File: config.mk
export PLATFORM = ihp-sg13g2
export DESIGN_NAME = assoc_cache
export DESIGN_NICKNAME = d
export VERILOG_FILES = /design/src/rtl/assoc_cache.sv
export SDC_FILE = /design/constraint.sdc
export NUM_CORES = 1
export LEC_CHECK = 0
export BUFFER_PORTS_ARGS = -buffer_cell sg13g2_buf_2
export CAP_MARGIN = 20
export CELL_PAD_IN_SITES_DETAIL_PLACEMENT = 1
export CELL_PAD_IN_SITES_GLOBAL_PLACEMENT = 1
export CORE_MARGIN = 25
export CORE_UTILIZATION = 40
export CTS_BUF_LIST = sg13g2_buf_4 sg13g2_buf_8
export DETAILED_ROUTE_END_ITERATION = 16
export PLACE_DENSITY = 0.7
export SYNTH_ARGS = -nofsm -noshare
export SYNTH_HDL_FRONTEND = slang
export SYNTH_SLANG_ARGS = --single-unit
File: constraint.sdc
create_clock -name clk -period 5 [get_ports clk]
set_input_delay 0.5 -clock clk [delete_from_list [all_inputs] [get_ports clk]]
set_output_delay 0.5 -clock clk [all_outputs]
set_load 0.005 [all_outputs]
File: src/rtl/assoc_cache.sv
// assoc_cache -- fully-associative, write-through, write-allocate cache
// placed between the processor memory stage and the RAM model.
//
// Every entry stores the full address as its tag. Replacement picks the
// lowest-index invalid way first, and otherwise the least recently used way.
// LRU order is held as per-way ages that always form a permutation of
// 0..WAYS-1. Because the cache is write-through, RAM is always coherent and
// an eviction never needs a write-back.
//
// Parameters:
//   ADDR_W  address width (also the tag width)
//   DATA_W  data word width
//   WAYS    number of entries (power of two, >= 2)
//   CNT_W   width of the saturating hit/miss counters
//
// Ports:
//   clk, rst_n            clock, asynchronous active-low reset
//   cpu_rd / cpu_wr       level requests, held until cpu_ready
//   cpu_flush             invalidate all entries
//   cpu_addr, cpu_wdata   request address and write data
//   cpu_rdata, cpu_ready  read data (held) and one-cycle completion pulse
//   mem_addr, mem_wdata   RAM address and write data
//   mem_ce, mem_rw        RAM request (held until mem_ack); 1 = read
//   mem_rdata, mem_ack    RAM read data and one-cycle completion pulse
//   hit_count, miss_count saturating statistics counters
module assoc_cache #(
   parameter int ADDR_W = 8,
   parameter int DATA_W = 32,
   parameter int WAYS   = 4,
   parameter int CNT_W  = 16
) (
   input  logic              clk,
   input  logic              rst_n,
   input  logic              cpu_rd,
   input  logic              cpu_wr,
   input  logic              cpu_flush,
   input  logic [ADDR_W-1:0] cpu_addr,
   input  logic [DATA_W-1:0] cpu_wdata,
   output logic [DATA_W-1:0] cpu_rdata,
   output logic              cpu_ready,
   output logic [ADDR_W-1:0] mem_addr,
   output logic [DATA_W-1:0] mem_wdata,
   input  logic [DATA_W-1:0] mem_rdata,
   output logic              mem_ce,
   output logic              mem_rw,
   input  logic              mem_ack,
   output logic [CNT_W-1:0]  hit_count,
   output logic [CNT_W-1:0]  miss_count
);

   localparam int AGE_W = (WAYS > 1) ? $clog2(WAYS) : 1;
   localparam logic [AGE_W-1:0] AGE_OLDEST = AGE_W'(WAYS - 1);

   typedef enum logic [1:0] {
      ST_IDLE  = 2'd0,
      ST_FILL  = 2'd1,
      ST_WBACK = 2'd2
   } state_e;

   state_e              state_q, state_d;
   logic                valid_q [WAYS];
   logic                valid_d [WAYS];
   logic [ADDR_W-1:0]   tag_q   [WAYS];
   logic [ADDR_W-1:0]   tag_d   [WAYS];
   logic [DATA_W-1:0]   data_q  [WAYS];
   logic [DATA_W-1:0]   data_d  [WAYS];
   logic [AGE_W-1:0]    age_q   [WAYS];
   logic [AGE_W-1:0]    age_d   [WAYS];

   logic [DATA_W-1:0]   cpu_rdata_q, cpu_rdata_d;
   logic                cpu_ready_q, cpu_ready_d;
   logic [ADDR_W-1:0]   mem_addr_q, mem_addr_d;
   logic [DATA_W-1:0]   mem_wdata_q, mem_wdata_d;
   logic                mem_ce_q, mem_ce_d;
   logic                mem_rw_q, mem_rw_d;
   logic [CNT_W-1:0]    hit_cnt_q, hit_cnt_d;
   logic [CNT_W-1:0]    miss_cnt_q, miss_cnt_d;

   logic                hit;
   logic [AGE_W-1:0]    hit_idx;
   logic                inv_found;
   logic [AGE_W-1:0]    inv_idx;
   logic [AGE_W-1:0]    lru_idx;
   logic [AGE_W-1:0]    victim_idx;
   logic                lru_en;
   logic [AGE_W-1:0]    lru_way;

   // Tag match against the live request address. Tags are unique, so at most
   // one way can match and the loop order does not matter.
   always_comb begin
      hit     = 1'b0;
      hit_idx = '0;
      for (int i = 0; i < WAYS; i++) begin
         if (valid_q[i] && (tag_q[i] == cpu_addr)) begin
            hit     = 1'b1;
            hit_idx = AGE_W'(i);
         end
      end
   end

   // Victim is computed from the current (pre-update) state.
   always_comb begin
      inv_found = 1'b0;
      inv_idx   = '0;
      lru_idx   = '0;
      for (int i = 0; i < WAYS; i++) begin
         if (!valid_q[i] && !inv_found) begin
            inv_found = 1'b1;
            inv_idx   = AGE_W'(i);
         end
         if (age_q[i] == AGE_OLDEST) begin
            lru_idx = AGE_W'(i);
         end
      end
      victim_idx = inv_found ? inv_idx : lru_idx;
   end

   // Next-state logic for the FSM and all datapath registers.
   always_comb begin
      state_d     = state_q;
      valid_d     = valid_q;
      tag_d       = tag_q;
      data_d      = data_q;
      age_d       = age_q;
      cpu_rdata_d = cpu_rdata_q;
      cpu_ready_d = 1'b0;
      mem_addr_d  = mem_addr_q;
      mem_wdata_d = mem_wdata_q;
      mem_ce_d    = mem_ce_q;
      mem_rw_d    = mem_rw_q;
      hit_cnt_d   = hit_cnt_q;
      miss_cnt_d  = miss_cnt_q;
      lru_en      = 1'b0;
      lru_way     = '0;

      unique case (state_q)
         ST_IDLE: begin
            if (cpu_flush) begin
               for (int i = 0; i < WAYS; i++) begin
                  valid_d[i] = 1'b0;
               end
               cpu_ready_d = 1'b1;
            end else if (cpu_wr) begin
               if (hit) begin
                  data_d[hit_idx] = cpu_wdata;
                  lru_en          = 1'b1;
                  lru_way         = hit_idx;
                  hit_cnt_d       = (hit_cnt_q == '1) ? hit_cnt_q : hit_cnt_q + 1'b1;
               end else begin
                  valid_d[victim_idx] = 1'b1;
                  tag_d[victim_idx]   = cpu_addr;
                  data_d[victim_idx]  = cpu_wdata;
                  lru_en              = 1'b1;
                  lru_way             = victim_idx;
                  miss_cnt_d          = (miss_cnt_q == '1) ? miss_cnt_q : miss_cnt_q + 1'b1;
               end
               mem_ce_d    = 1'b1;
               mem_rw_d    = 1'b0;
               mem_addr_d  = cpu_addr;
               mem_wdata_d = cpu_wdata;
               state_d     = ST_WBACK;
            end else if (cpu_rd) begin
               if (hit) begin
                  cpu_rdata_d = data_q[hit_idx];
                  cpu_ready_d = 1'b1;
                  lru_en      = 1'b1;
                  lru_way     = hit_idx;
                  hit_cnt_d   = (hit_cnt_q == '1) ? hit_cnt_q : hit_cnt_q + 1'b1;
               end else begin
                  mem_ce_d   = 1'b1;
                  mem_rw_d   = 1'b1;
                  mem_addr_d = cpu_addr;
                  miss_cnt_d = (miss_cnt_q == '1) ? miss_cnt_q : miss_cnt_q + 1'b1;
                  state_d    = ST_FILL;
               end
            end
         end

         ST_FILL: begin
            // mem_addr_q still holds the missing address and serves as the tag.
            if (mem_ack) begin
               valid_d[victim_idx] = 1'b1;
               tag_d[victim_idx]   = mem_addr_q;
               data_d[victim_idx]  = mem_rdata;
               lru_en              = 1'b1;
               lru_way             = victim_idx;
               cpu_rdata_d         = mem_rdata;
               cpu_ready_d         = 1'b1;
               mem_ce_d            = 1'b0;
               state_d             = ST_IDLE;
            end
         end

         ST_WBACK: begin
            if (mem_ack) begin
               cpu_ready_d = 1'b1;
               mem_ce_d    = 1'b0;
               state_d     = ST_IDLE;
            end
         end

         default: begin
            state_d = ST_IDLE;
         end
      endcase

      // Touching a way makes it youngest; only ways younger than it age, so
      // the ages remain a permutation.
      if (lru_en) begin
         for (int i = 0; i < WAYS; i++) begin
            if (age_q[i] < age_q[lru_way]) begin
               age_d[i] = age_q[i] + 1'b1;
            end
         end
         age_d[lru_way] = '0;
      end
   end

   always_ff @(posedge clk or negedge rst_n) begin
      if (!rst_n) begin
         state_q <= ST_IDLE;
         for (int i = 0; i < WAYS; i++) begin
            valid_q[i] <= 1'b0;
            tag_q[i]   <= '0;
            data_q[i]  <= '0;
            age_q[i]   <= AGE_W'(i);
         end
         cpu_rdata_q <= '0;
         cpu_ready_q <= 1'b0;
         mem_addr_q  <= '0;
         mem_wdata_q <= '0;
         mem_ce_q    <= 1'b0;
         mem_rw_q    <= 1'b0;
         hit_cnt_q   <= '0;
         miss_cnt_q  <= '0;
      end else begin
         state_q     <= state_d;
         valid_q     <= valid_d;
         tag_q       <= tag_d;
         data_q      <= data_d;
         age_q       <= age_d;
         cpu_rdata_q <= cpu_rdata_d;
         cpu_ready_q <= cpu_ready_d;
         mem_addr_q  <= mem_addr_d;
         mem_wdata_q <= mem_wdata_d;
         mem_ce_q    <= mem_ce_d;
         mem_rw_q    <= mem_rw_d;
         hit_cnt_q   <= hit_cnt_d;
         miss_cnt_q  <= miss_cnt_d;
      end
   end

   assign cpu_rdata  = cpu_rdata_q;
   assign cpu_ready  = cpu_ready_q;
   assign mem_addr   = mem_addr_q;
   assign mem_wdata  = mem_wdata_q;
   assign mem_ce     = mem_ce_q;
   assign mem_rw     = mem_rw_q;
   assign hit_count  = hit_cnt_q;
   assign miss_count = miss_cnt_q;

endmodule

==> results of run 1 <==
-- final timing paths --
path,startpoint,cells after the start,slack (ns),end
setup / recovery,cpu_addr[5],14,2.19,data_q[14]
hold reg to reg,data_q[108],2,0.28,data_q[108]
min in group asynchronous,rst_n,1,0.46,hit_count[0]
max in group asynchronous,rst_n,6,3.23,data_q[35]
hold / removal,data_q[108],2,0.28,data_q[108]
setup reg to reg,tag_q[13],13,2.33,data_q[14]
-- cell type report --
class                   count  share of cell area
inverters                  19            0.003548
flip-flops and latches    281              0.4723
repair buffers            361              0.1014
clock buffers              49             0.03965
clock inverters             2           0.0008093
multi-input cells        1011              0.3823
-- cell usage after synthesis, types with 5 or more instances --
library cell / number
sg13g2_nand3_1: 17
sg13g2_dfrbpq_1: 281
sg13g2_and3_1: 5
sg13g2_nand4_1: 12
sg13g2_xnor2_1: 39
sg13g2_nor3_1: 15
sg13g2_a22oi_1: 147
sg13g2_buf_8: 8
sg13g2_xor2_1: 20
sg13g2_nand2b_1: 6
sg13g2_mux2_1: 169
sg13g2_nand2_1: 125
sg13g2_a21oi_1: 116
sg13g2_nor2_1: 93
sg13g2_inv_1: 19
sg13g2_and2_1: 74
sg13g2_buf_2: 21
sg13g2_buf_1: 157
sg13g2_a21o_1: 10
sg13g2_nor2b_1: 9
sg13g2_o21ai_1: 123
-- power by group --
part / total, mW / switching [mW] / internal [mW]
combinational: 1.56 / 0.821 / 0.736
sequential: 4.40 / 0.306 / 4.09
clock: 1.32 / 0.589 / 0.726
total: 7.27 / 1.72 / 5.56
-- cells in the final DEF, fill, tap and decap left out, types with 2 or more instances in the layout --
master and n:
sg13g2_nor2b_1 9, sg13g2_nand2_2 2, sg13g2_or4_1 2, sg13g2_nand2b_1 6, sg13g2_buf_8 49, sg13g2_o21ai_1 123
sg13g2_nor4_1 3, sg13g2_a21o_1 10, sg13g2_and2_1 74, sg13g2_xnor2_1 39, sg13g2_nand3b_1 2, sg13g2_xor2_1 20
sg13g2_a221oi_1 4, sg13g2_nor4_2 4, sg13g2_inv_1 20, sg13g2_mux2_1 169, sg13g2_nor3_2 3, sg13g2_nor3_1 15
sg13g2_and4_1 3, sg13g2_buf_1 176, sg13g2_a22oi_1 147, sg13g2_a21oi_1 116, sg13g2_nand2_1 125, sg13g2_dfrbpq_1 281
sg13g2_nand4_1 12, sg13g2_nor2_1 93, sg13g2_and3_1 5, sg13g2_a21oi_2 3, sg13g2_nand3_1 17, sg13g2_buf_2 185
-- registers in the layout, summed over array words and instances (netlist names), 4 cells and up --
name	flops
age_q	8
cpu_rdata	32
data_q	128
hit_count	16
mem_addr	8
mem_wdata	32
miss_count	16
tag_q	32
valid_q	4
-- per-layer routing --
layer / routed length, um / vias to the layer above
Metal1: - / 5891
Metal2: 32300 / 5590
Metal3: 28220 / 177
Metal4: 1462 / 4
Metal5: 85 / -
-- logic make-up after synthesis --
group	share of synthesized area
compound gates	0.1501
mux	0.1153
flops	0.5175
buf+inv	0.06378
xor+xnor	0.03220
simple gates	0.1211
-- worst max-delay path, delay by kind of cell --
| family | cells | cell delay (ns) |
|---|---|---|
| AOI/OAI and AO/OA | 2 | 0.23 |
| buffers and inverters | 6 | 1.14 |
| xor gates and xnor gates | 1 | 0.13 |
| and+or+nand+nor | 5 | 0.98 |
-- stage by stage --
step	cells	area, um2	utilization
global route	1723	29150	0.4473
floorplan	1500	26600	-
finish	1723	29150	0.4473
global placement	1672	27970	0.4292
CTS	1723	29150	0.4473
detailed placement	1672	27970	0.4292
==> qor.csv, run 1 <==
metric;value;unit
status;finished clean;
critPathMostFrequentCell;sg13g2_buf_1;
number_of_max_fanout_violations_in_the_final_report;0;
min_period;2.814;ns
totalWireLength;62060;um
avgSynthCellArea;17.74;um2
maximum_number_of_pins_on_one_net_before_global_route_repair;9;
clk_latency;0.31;ns
dp_hpwl;49210;um
cp_max_stage_cell;sg13g2_nand4_1;
worst-endpoint-required;5.17;ns
gr-usage-all-layers;0.08524;
overall_die_height;307.9;um
postSynthCellCount;1500;
path_class;input port to register;
clkSinkCount;281;
synth_top_area_cell;sg13g2_dfrbpq_1;
pre_cts_ws;1.904;ns
detail_route.wl_per_cell;36.02;um
crit_chain;buf_2 > xnor2_1 > nand4_1 > nor3_2 > buf_1 > buf_1 > nor2_1 > nand3_1 > nand2b_1 > buf_1 > buf_1 > buf_1 > a22oi_1 > o21ai_1;
library_cells_used_by_synthesis;37;
tritoncts;done;
worst-path-max-fanout;8;
grt_pass1_wl;94160;um
detail_route.drc_violations;0;
hold_buffers;0;
largest_cells_by_area_after_synthesis;sg13g2_dfrbpq_1, sg13g2_mux2_1, sg13g2_a22oi_1;
syn_area;26600;um2
first_global_vias;12730;
vias_cell;6.768;
chipWidth;307.9;um
cts.reportedPaths.clkPinSlew;0.03;ns
io_pins;185;
globalRoutemetal2Util;0.2065;
fmax;0.3554;GHz
worst_slew_pin_slew;0.5931;ns
final-setup-viol-count;0;
final_min_period_over_clock_period;0.5627;
combined_area_of_the_multi_input_logic_cells;11140;um2
post-cts-setup-buffer-count;0;
yosysWarningCount;1;
cts-resized-gates;0;
clockBufferDepth;3;
layout_setup_ws;2.186;ns
n_antenna_cell;0;
syn2layout_area_growth;9.555;%
grt_antenna_before_repair;0;
critPathArrivalTime;2.98;ns
worst_hold_slack;0.2827;ns
initial_core_util;0.4083;
core_area;65160;um2
cts_inserted_buffers;45;
global_route.usage.metal3;0.1395;
total_leakage_power;2260;nW
cap_violations;0;
clock_skew;0.02002;ns
seqCellArea;13770;um2
worstSetupStartpointType;input port;
dominantRegCellSynth;sg13g2_dfrbpq_1;
fin_tns_setup;0;ns
taps;0;
gr-usage-metal4;0.001493;
grt-ovfl-total;0;
antenna_left;0;
design.final.nets;1797;
power.ir.vdd_worst;6632;uV
portBuffers;184;
drt-pass1-iter-count;5;
fp.dieArea;94800;um2
fillerInstances;4365;
clk_root_buffer_cell;sg13g2_buf_8;
finalHoldViolations;0;
gp_congestion;0.5324;
maxSlewHeadroom;0.7635;
cellPowerDensity;249.5;nW/um2
hold_path_class;register to register;
yosys_reg_bits;281;
syn-num-nets;1578;
most_used_layer_global_route;Metal2;
report.power.total;7.273;mW
critical-path-max-stage-delay;0.28;ns
placement_rows;67;
timing.final.max_slew_violations;0;
drive_gt1_frac;0.1451;
vias;11660;
cts_max_level;3;
detail_route.iter0.violations;536;
grt_setup_unrepaired;no;
timing.critical_path.to_type;register;
synth_top_area_share;0.5175;
part_of_the_yosys_area_used_for_sequential_elements;0.5175;
No activity file was read; power rests on OpenSTA's default activity.
==> inputs of run 2 (changes only) <==
- ABC_AREA: default -> 1
- PLACE_DENSITY: 0.7 -> 0.74
- clock period: 5 -> 2.3 ns (I/O delays scaled with it)
==> run 2 against run 1 <==
Via count is 17% higher. Worst hold slack got worse by 0.16 ns. Critical path type is now register to register. Worst setup slack got worse by 2.0 ns.
==> qor.csv, run 2 <==
metric;value;unit;change
status;finished clean;;
cap_violations;0;;unchanged
place.detailed.instances;2018;;+21%
fp.dieArea;94080;um2;-0.76%
clockBufferDepth;3;;unchanged
netSwitchingFraction;0.2774;;+0.04158
worst-path-max-fanout;8;;unchanged
pre_cts_ws;-0.02094;ns;-1.925 ns
metal4_length;2244;um;+53%
vias_cell;6.589;;-2.7%
fmax;0.4690;GHz;
postSynthCellCount;1709;;+14%
number_of_max_fanout_violations_in_the_final_report;0;;unchanged
largest_cells_by_area_after_synthesis;sg13g2_dfrbpq_1, sg13g2_nand2_1, sg13g2_o21ai_1;;
library_cells_used_by_synthesis;31;;-16%
yosys_reg_bits;281;;unchanged
n_antenna_cell;0;;unchanged
final_common_cell;sg13g2_nand2_1;;
antenna_left;0;;unchanged
final-setup-viol-count;0;;unchanged
dominantRegCellSynth;sg13g2_dfrbpq_1;;
cellPowerDensity;546.6;nW/um2;+120%
hold_path_class;input port to register;;
vias;13680;;+17%
detail_route.drc_violations;0;;unchanged
detail_route.iter0.violations;771;;+44%
yosys.cell_count.top_type;sg13g2_nand2_1;;
report.power.total;16.52;mW;+130%
portBuffers;184;;unchanged
worst_slew_pin_slew;0.4356;ns;-0.1575 ns
synth_top_area_cell;sg13g2_dfrbpq_1;;
pwr-share-seq;0.562;;-0.043
dp_hpwl;54400;um;+11%
overall_die_height;306.7;um;-0.38%
initial_core_util;0.4069;;-0.001426
grt_antenna_before_repair;0;;unchanged
final_min_period_over_clock_period;0.9270;;
layout_setup_ws;0.1680;ns;-2.018 ns
timing.final.max_slew_violations;0;;unchanged
yosys-top-cells-count;sg13g2_nand2_1, sg13g2_dfrbpq_1, sg13g2_inv_1, sg13g2_o21ai_1, sg13g2_a22oi_1;;
gp_congestion;0.5105;;-4.1%
share_clk_of_total_power;0.174;;-0.007
cts_max_level;3;;unchanged
grt_pass1_wl;104500;um;+11%
clock_skew;0.01097;ns;-0.009049 ns
core_area;64790;um2;-0.56%
power_frac_comb;0.264;;+0.050
tritoncts;done;;
path_class;register to register;;
largest_reg_flops;128;;unchanged
detail_route.wl_per_cell;33.21;um;-7.8%
timing.critical_path.to_type;register;;
ff2ff_setup_slack;0.17;ns;-2.16 ns
clkSinkCount;281;;unchanged
io_pins;185;;unchanged
intPower;11.94;mW;+110%
maxSlewHeadroom;0.8263;;+0.06281
chipWidth;306.7;um;-0.38%
metal2_layer_wirelength_in_the_final_routing;36810;um;+14%
gr-usage-all-layers;0.09433;;+0.009086
grt_setup_unrepaired;no;;
placement_rows;67;;unchanged
syn_area;26360;um2;-0.91%
avgSynthCellArea;15.43;um2;-13%
grt-ovfl-total;0;;unchanged
regMostFlops;data_q;;
syn2layout_area_growth;14.67;%;
synth_top_area_share;0.5223;;+0.004736
finalHoldViolations;0;;unchanged
total_leakage_power;2097;nW;-7.2%
non_filler_instance_count_after_layout;2076;;+20%
cts.reportedPaths.clkPinSlew;0.03;ns;about the same
drive_gt1_frac;0.1566;;+0.01146
totalWireLength;68940;um;+11%
taps;0;;unchanged
first_global_vias;14290;;+12%
critPathArrivalTime;2.30;ns;-0.68 ns
highest_count_cells_in_the_layout_ignoring_fill_and_taps;sg13g2_nand2_1, sg13g2_dfrbpq_1, sg13g2_buf_2;;
design.final.nets;2150;;+20%
worstSetupStartpointType;register;;
clk_root_buffer_cell;sg13g2_buf_8;;
metal3RoutedLength;29860;um;+5.8%
yosysWarningCount;1;;unchanged
power.ir.vdd_worst;12140;uV;+83%
cts_inserted_buffers;45;;unchanged
part_of_the_yosys_area_used_for_sequential_elements;0.5223;;+0.004736
min_period;2.132;ns;
worst-endpoint-required;2.47;ns;-2.70 ns
syn-num-nets;1787;;+13%
reported_net_switching_power;4.584;mW;+170%
clk_latency;0.29;ns;-0.02 ns
maximum_number_of_pins_on_one_net_before_global_route_repair;9;;unchanged
drt-pass1-iter-count;7;;+2
-- run 2: area by class of cell --
class | instances | area (um2)
fill | 4602 | 34560
sequential | 281 | 13770
multi-input combinational | 1115 | 10430
timing repair buffer | 438 | 3808
clock buffer | 49 | 1156
inverter | 191 | 1056
clock inverter | 2 | 18.14
-- run 2: worst max-delay path, stage by stage, from the launching register on --
cell	delay (ns)
sg13g2_dfrbpq_1	0.21
sg13g2_inv_1	0.05
sg13g2_nand2_1	0.15
sg13g2_inv_1	0.29
sg13g2_nand2_1	0.19
sg13g2_nand2_1	0.17
sg13g2_nand3_1	0.17
sg13g2_nor2_1	0.30
sg13g2_buf_1	0.28
sg13g2_mux2_1	0.21
-- run 2: repair_timing --
action | CTS | global route
setup buffers | 0 | 7
resized for setup | 0 | 2
hold buffers | 0 | 0
endpoints found under the setup margin | 0 | 12
-- run 2: routing by layer --
layer   track usage  vias to the layer above  part of all wire
Metal5            0                        -           0.00041
Metal4     0.002411                        7             0.033
Metal3       0.1461                      317              0.43
Metal2       0.2383                     6570              0.53
Metal1            -                     6784                 -
-- run 2: cells by family after synthesis --
family	count (synthesis)	synth area share
buf+inv	313	0.08254
mux	13	0.008949
xor+xnor	36	0.01983
compound gates	495	0.1940
simple gates	571	0.1724
flops	281	0.5223
-- run 2: worst paths after layout --
path                                    start       endpoint  depth (start not counted)
worst max-delay path               state_q[1]       tag_q[3]                          9
worst min-delay path            cpu_wdata[13]  mem_wdata[13]                          3
worst max register to register     state_q[1]       tag_q[3]                          9
worst min register to register     data_q[18]     data_q[18]                          2
max in group asynchronous               rst_n  cpu_rdata[28]                          4
min in group asynchronous               rst_n  mem_wdata[19]                          1
-- run 2: power groups by stage --
stage | Sequential, mW | Combinational [mW] | Clock, mW
2_1_floorplan | 9.18 | 2.44 | 0
3_3_place_gp | 9.32 | 4.21 | 0
3_5_place_dp | 9.35 | 4.35 | 0
4_1_cts | 9.30 | 4.37 | 2.89
5_1_grt | 9.41 | 4.87 | 3.09
6_report | 9.28 | 4.37 | 2.87
-- run 2: metrics by stage --
step	setup TNS (ns)	hold slack [ns]	util	instance area [um2]
floorplan	0	0.2675	-	26360
global placement	0	0.2762	0.4471	28970
detailed placement	-0.04950	0.2809	0.4471	28970
CTS	0	0.09471	0.4652	30140
global route	0	0.08918	0.4666	30230
finish	0	0.1218	0.4666	30230
==> inputs of run 3 (changes only) <==
- REMOVE_ABC_BUFFERS: default -> 1
==> run 3 against run 2 <==
Core utilization decreased by 0.48 points. Largest power group unchanged. Critical path depth rose by 3. Power decreased by 0.78%. Die area unchanged. Flip-flop and latch count unchanged. Sequential power about the same. Largest cell class unchanged. Worst hold slack worse by 0.0071 ns. Fmax decreased by 0.71%. Final cell count shrank 1.1%.
==> qor.csv, run 3 (synthesis results as in run 2) <==
metric;value;unit;change
clock_skew;0.006574;ns;-0.004396 ns
syn2layout_area_growth;13.48;%;
reg2reg_from;valid_q[1];;
drive_gt1_frac;0.1476;;-0.008962
fillerInstances;4592;;-0.22%
report.power.total;16.39;mW;-0.78%
cellPowerDensity;548.0;nW/um2;+0.25%
maxSlewHeadroom;0.8519;;+0.02564
seqCellArea;13770;um2;unchanged
worst_setup_path_endpoint;data_q[67];;
worstSetupStartpointType;register;;
totalWireLength;66630;um;-3.3%
n_antenna_cell;0;;unchanged
grt_setup_unrepaired;yes;;
clkSinkCount;281;;unchanged
worst_slew_pin_slew;0.3713;ns;-0.06429 ns
design.final.nets;2127;;-1.1%
power.ir.vdd_worst;8416;uV;-31%
maximum_number_of_pins_on_one_net_before_global_route_repair;9;;unchanged
worst-endpoint-required;2.47;ns;about the same
ff2ff_setup_slack;0.15;ns;-0.02 ns
gr-usage-all-layers;0.09117;;-0.003157
taps;0;;unchanged
status;finished clean;;
detail_route.wl_per_cell;32.45;um;-2.3%
overall_die_height;306.7;um;unchanged
fp.dieArea;94080;um2;unchanged
final-setup-viol-count;0;;unchanged
detail_route.iter0.violations;718;;-6.9%
final_min_period_over_clock_period;0.9336;;+0.006647
tritoncts;done;;
detail_route.drc_violations;0;;unchanged
min_period;2.147;ns;+0.01529 ns
dp_hpwl;53210;um;-2.2%
vias;13380;;-2.2%
largest_reg_flops;128;;unchanged
gp_congestion;0.5239;;+2.6%
clk_latency;0.30;ns;about the same
total_leakage_power;2121;nW;+1.1%
placement_rows;67;;unchanged
cts.reportedPaths.clkPinSlew;0.03;ns;about the same
finalCoreUtilization;0.4617;;-0.004817
antenna_left;0;;unchanged
hold_path_class;input port to register;;
timing.final.max_slew_violations;0;;unchanged
io_pins;185;;unchanged
fmax;0.4657;GHz;-0.71%
cts_max_level;3;;unchanged
grt_pass1_wl;102200;um;-2.2%
finalHoldViolations;0;;unchanged
reg_to_reg_critical_path_endpoint;data_q[67];;
clockBufferDepth;3;;unchanged
path_class;register to register;;
grt_antenna_before_repair;0;;unchanged
initial_core_util;0.4069;;unchanged
core_area;64790;um2;unchanged
drt-pass1-iter-count;5;;-2
critPathArrivalTime;2.32;ns;+0.02 ns
worst-path-max-fanout;8;;unchanged
highest_count_cells_in_the_layout_ignoring_fill_and_taps;sg13g2_nand2_1, sg13g2_dfrbpq_1, sg13g2_buf_1;;
grt-ovfl-total;0;;unchanged
chipWidth;306.7;um;unchanged
timing.critical_path.to_type;register;;
portBuffers;184;;unchanged
regMostFlops;data_q;;
worst_r2r_path_depth;12;;+3
first_global_vias;14350;;+0.43%
setup.worst_path.start;valid_q[1];;
final_common_cell;sg13g2_nand2_1;;
number_of_max_fanout_violations_in_the_final_report;0;;unchanged
clk_root_buffer_cell;sg13g2_buf_8;;
vias_cell;6.516;;-1.1%
combined_area_of_the_multi_input_logic_cells;10430;um2;about the same
cap_violations;0;;unchanged
cts_inserted_buffers;45;;unchanged
## run 3: worst min path at each step
stage | endpoint | start | depth (start not counted)
2_1_floorplan | data_q[65] | data_q[65] | 2
3_3_place_gp | hit_count[7] | hit_count[7] | 1
3_5_place_dp | hit_count[7] | hit_count[7] | 1
4_1_cts | mem_wdata[26] | cpu_wdata[26] | 3
5_1_grt | mem_wdata[14] | cpu_wdata[14] | 3
6_report | mem_wdata[26] | cpu_wdata[26] | 3
## run 3: per-layer routing
metal / global-route usage / wire length (um) / vias to the layer above
Metal1: - / - / 6745
Metal4: 0.0004549 / 1622 / 8
Metal2: 0.2231 / 34820 / 6377
Metal3: 0.1485 / 30150 / 247
Metal5: 0 / 36 / -
## run 3: layout make-up
class                           instances  area share
Inverter                              191     0.03536
Clock inverter                          2   0.0007884
Multi-Input combinational cell       1115      0.3486
Timing Repair Buffer                  415      0.1165
Clock buffer                           49     0.03863
Sequential cell                       281      0.4601
## run 3: through the flow
stage,cell area [um2],setup slack (ns),setup TNS (ns),hold WS [ns],cells
detailed placement,28710,-0.02032,-0.02032,0.2791,2000
global route,29920,-0.02246,-0.02246,0.08083,2053
finish,29920,0.1527,0,0.1146,2053
CTS,29890,0.1218,0,0.08468,2051
floorplan,25240,-1.515,-201.18,0.2680,1587
global placement,28710,-0.01650,-0.06578,0.2771,2000
## run 3: critical path, cell delays in order, from the launching register on
cell and delay, ns:
sg13g2_dfrbpq_1 0.20, sg13g2_inv_1 0.11, sg13g2_a21oi_1 0.13, sg13g2_a22oi_1 0.18
sg13g2_nand2_1 0.06, sg13g2_nand2_1 0.09, sg13g2_nor2_1 0.29, sg13g2_inv_1 0.12
sg13g2_o21ai_1 0.17, sg13g2_buf_1 0.24, sg13g2_buf_1 0.23, sg13g2_a22oi_1 0.11
sg13g2_o21ai_1 0.09
## run 3: what timing repair did
item	in CTS	in global routing
hold buffers	0	0
resized for setup	0	4
setup buffers	0	2
endpoints found under the setup margin	0	53
## run 3: report_power, final
group	switching, mW	total [mW]	internal, mW
Combinational	2.65	4.26	1.61
Clock	1.29	2.87	1.58
Sequential	0.559	9.26	8.70
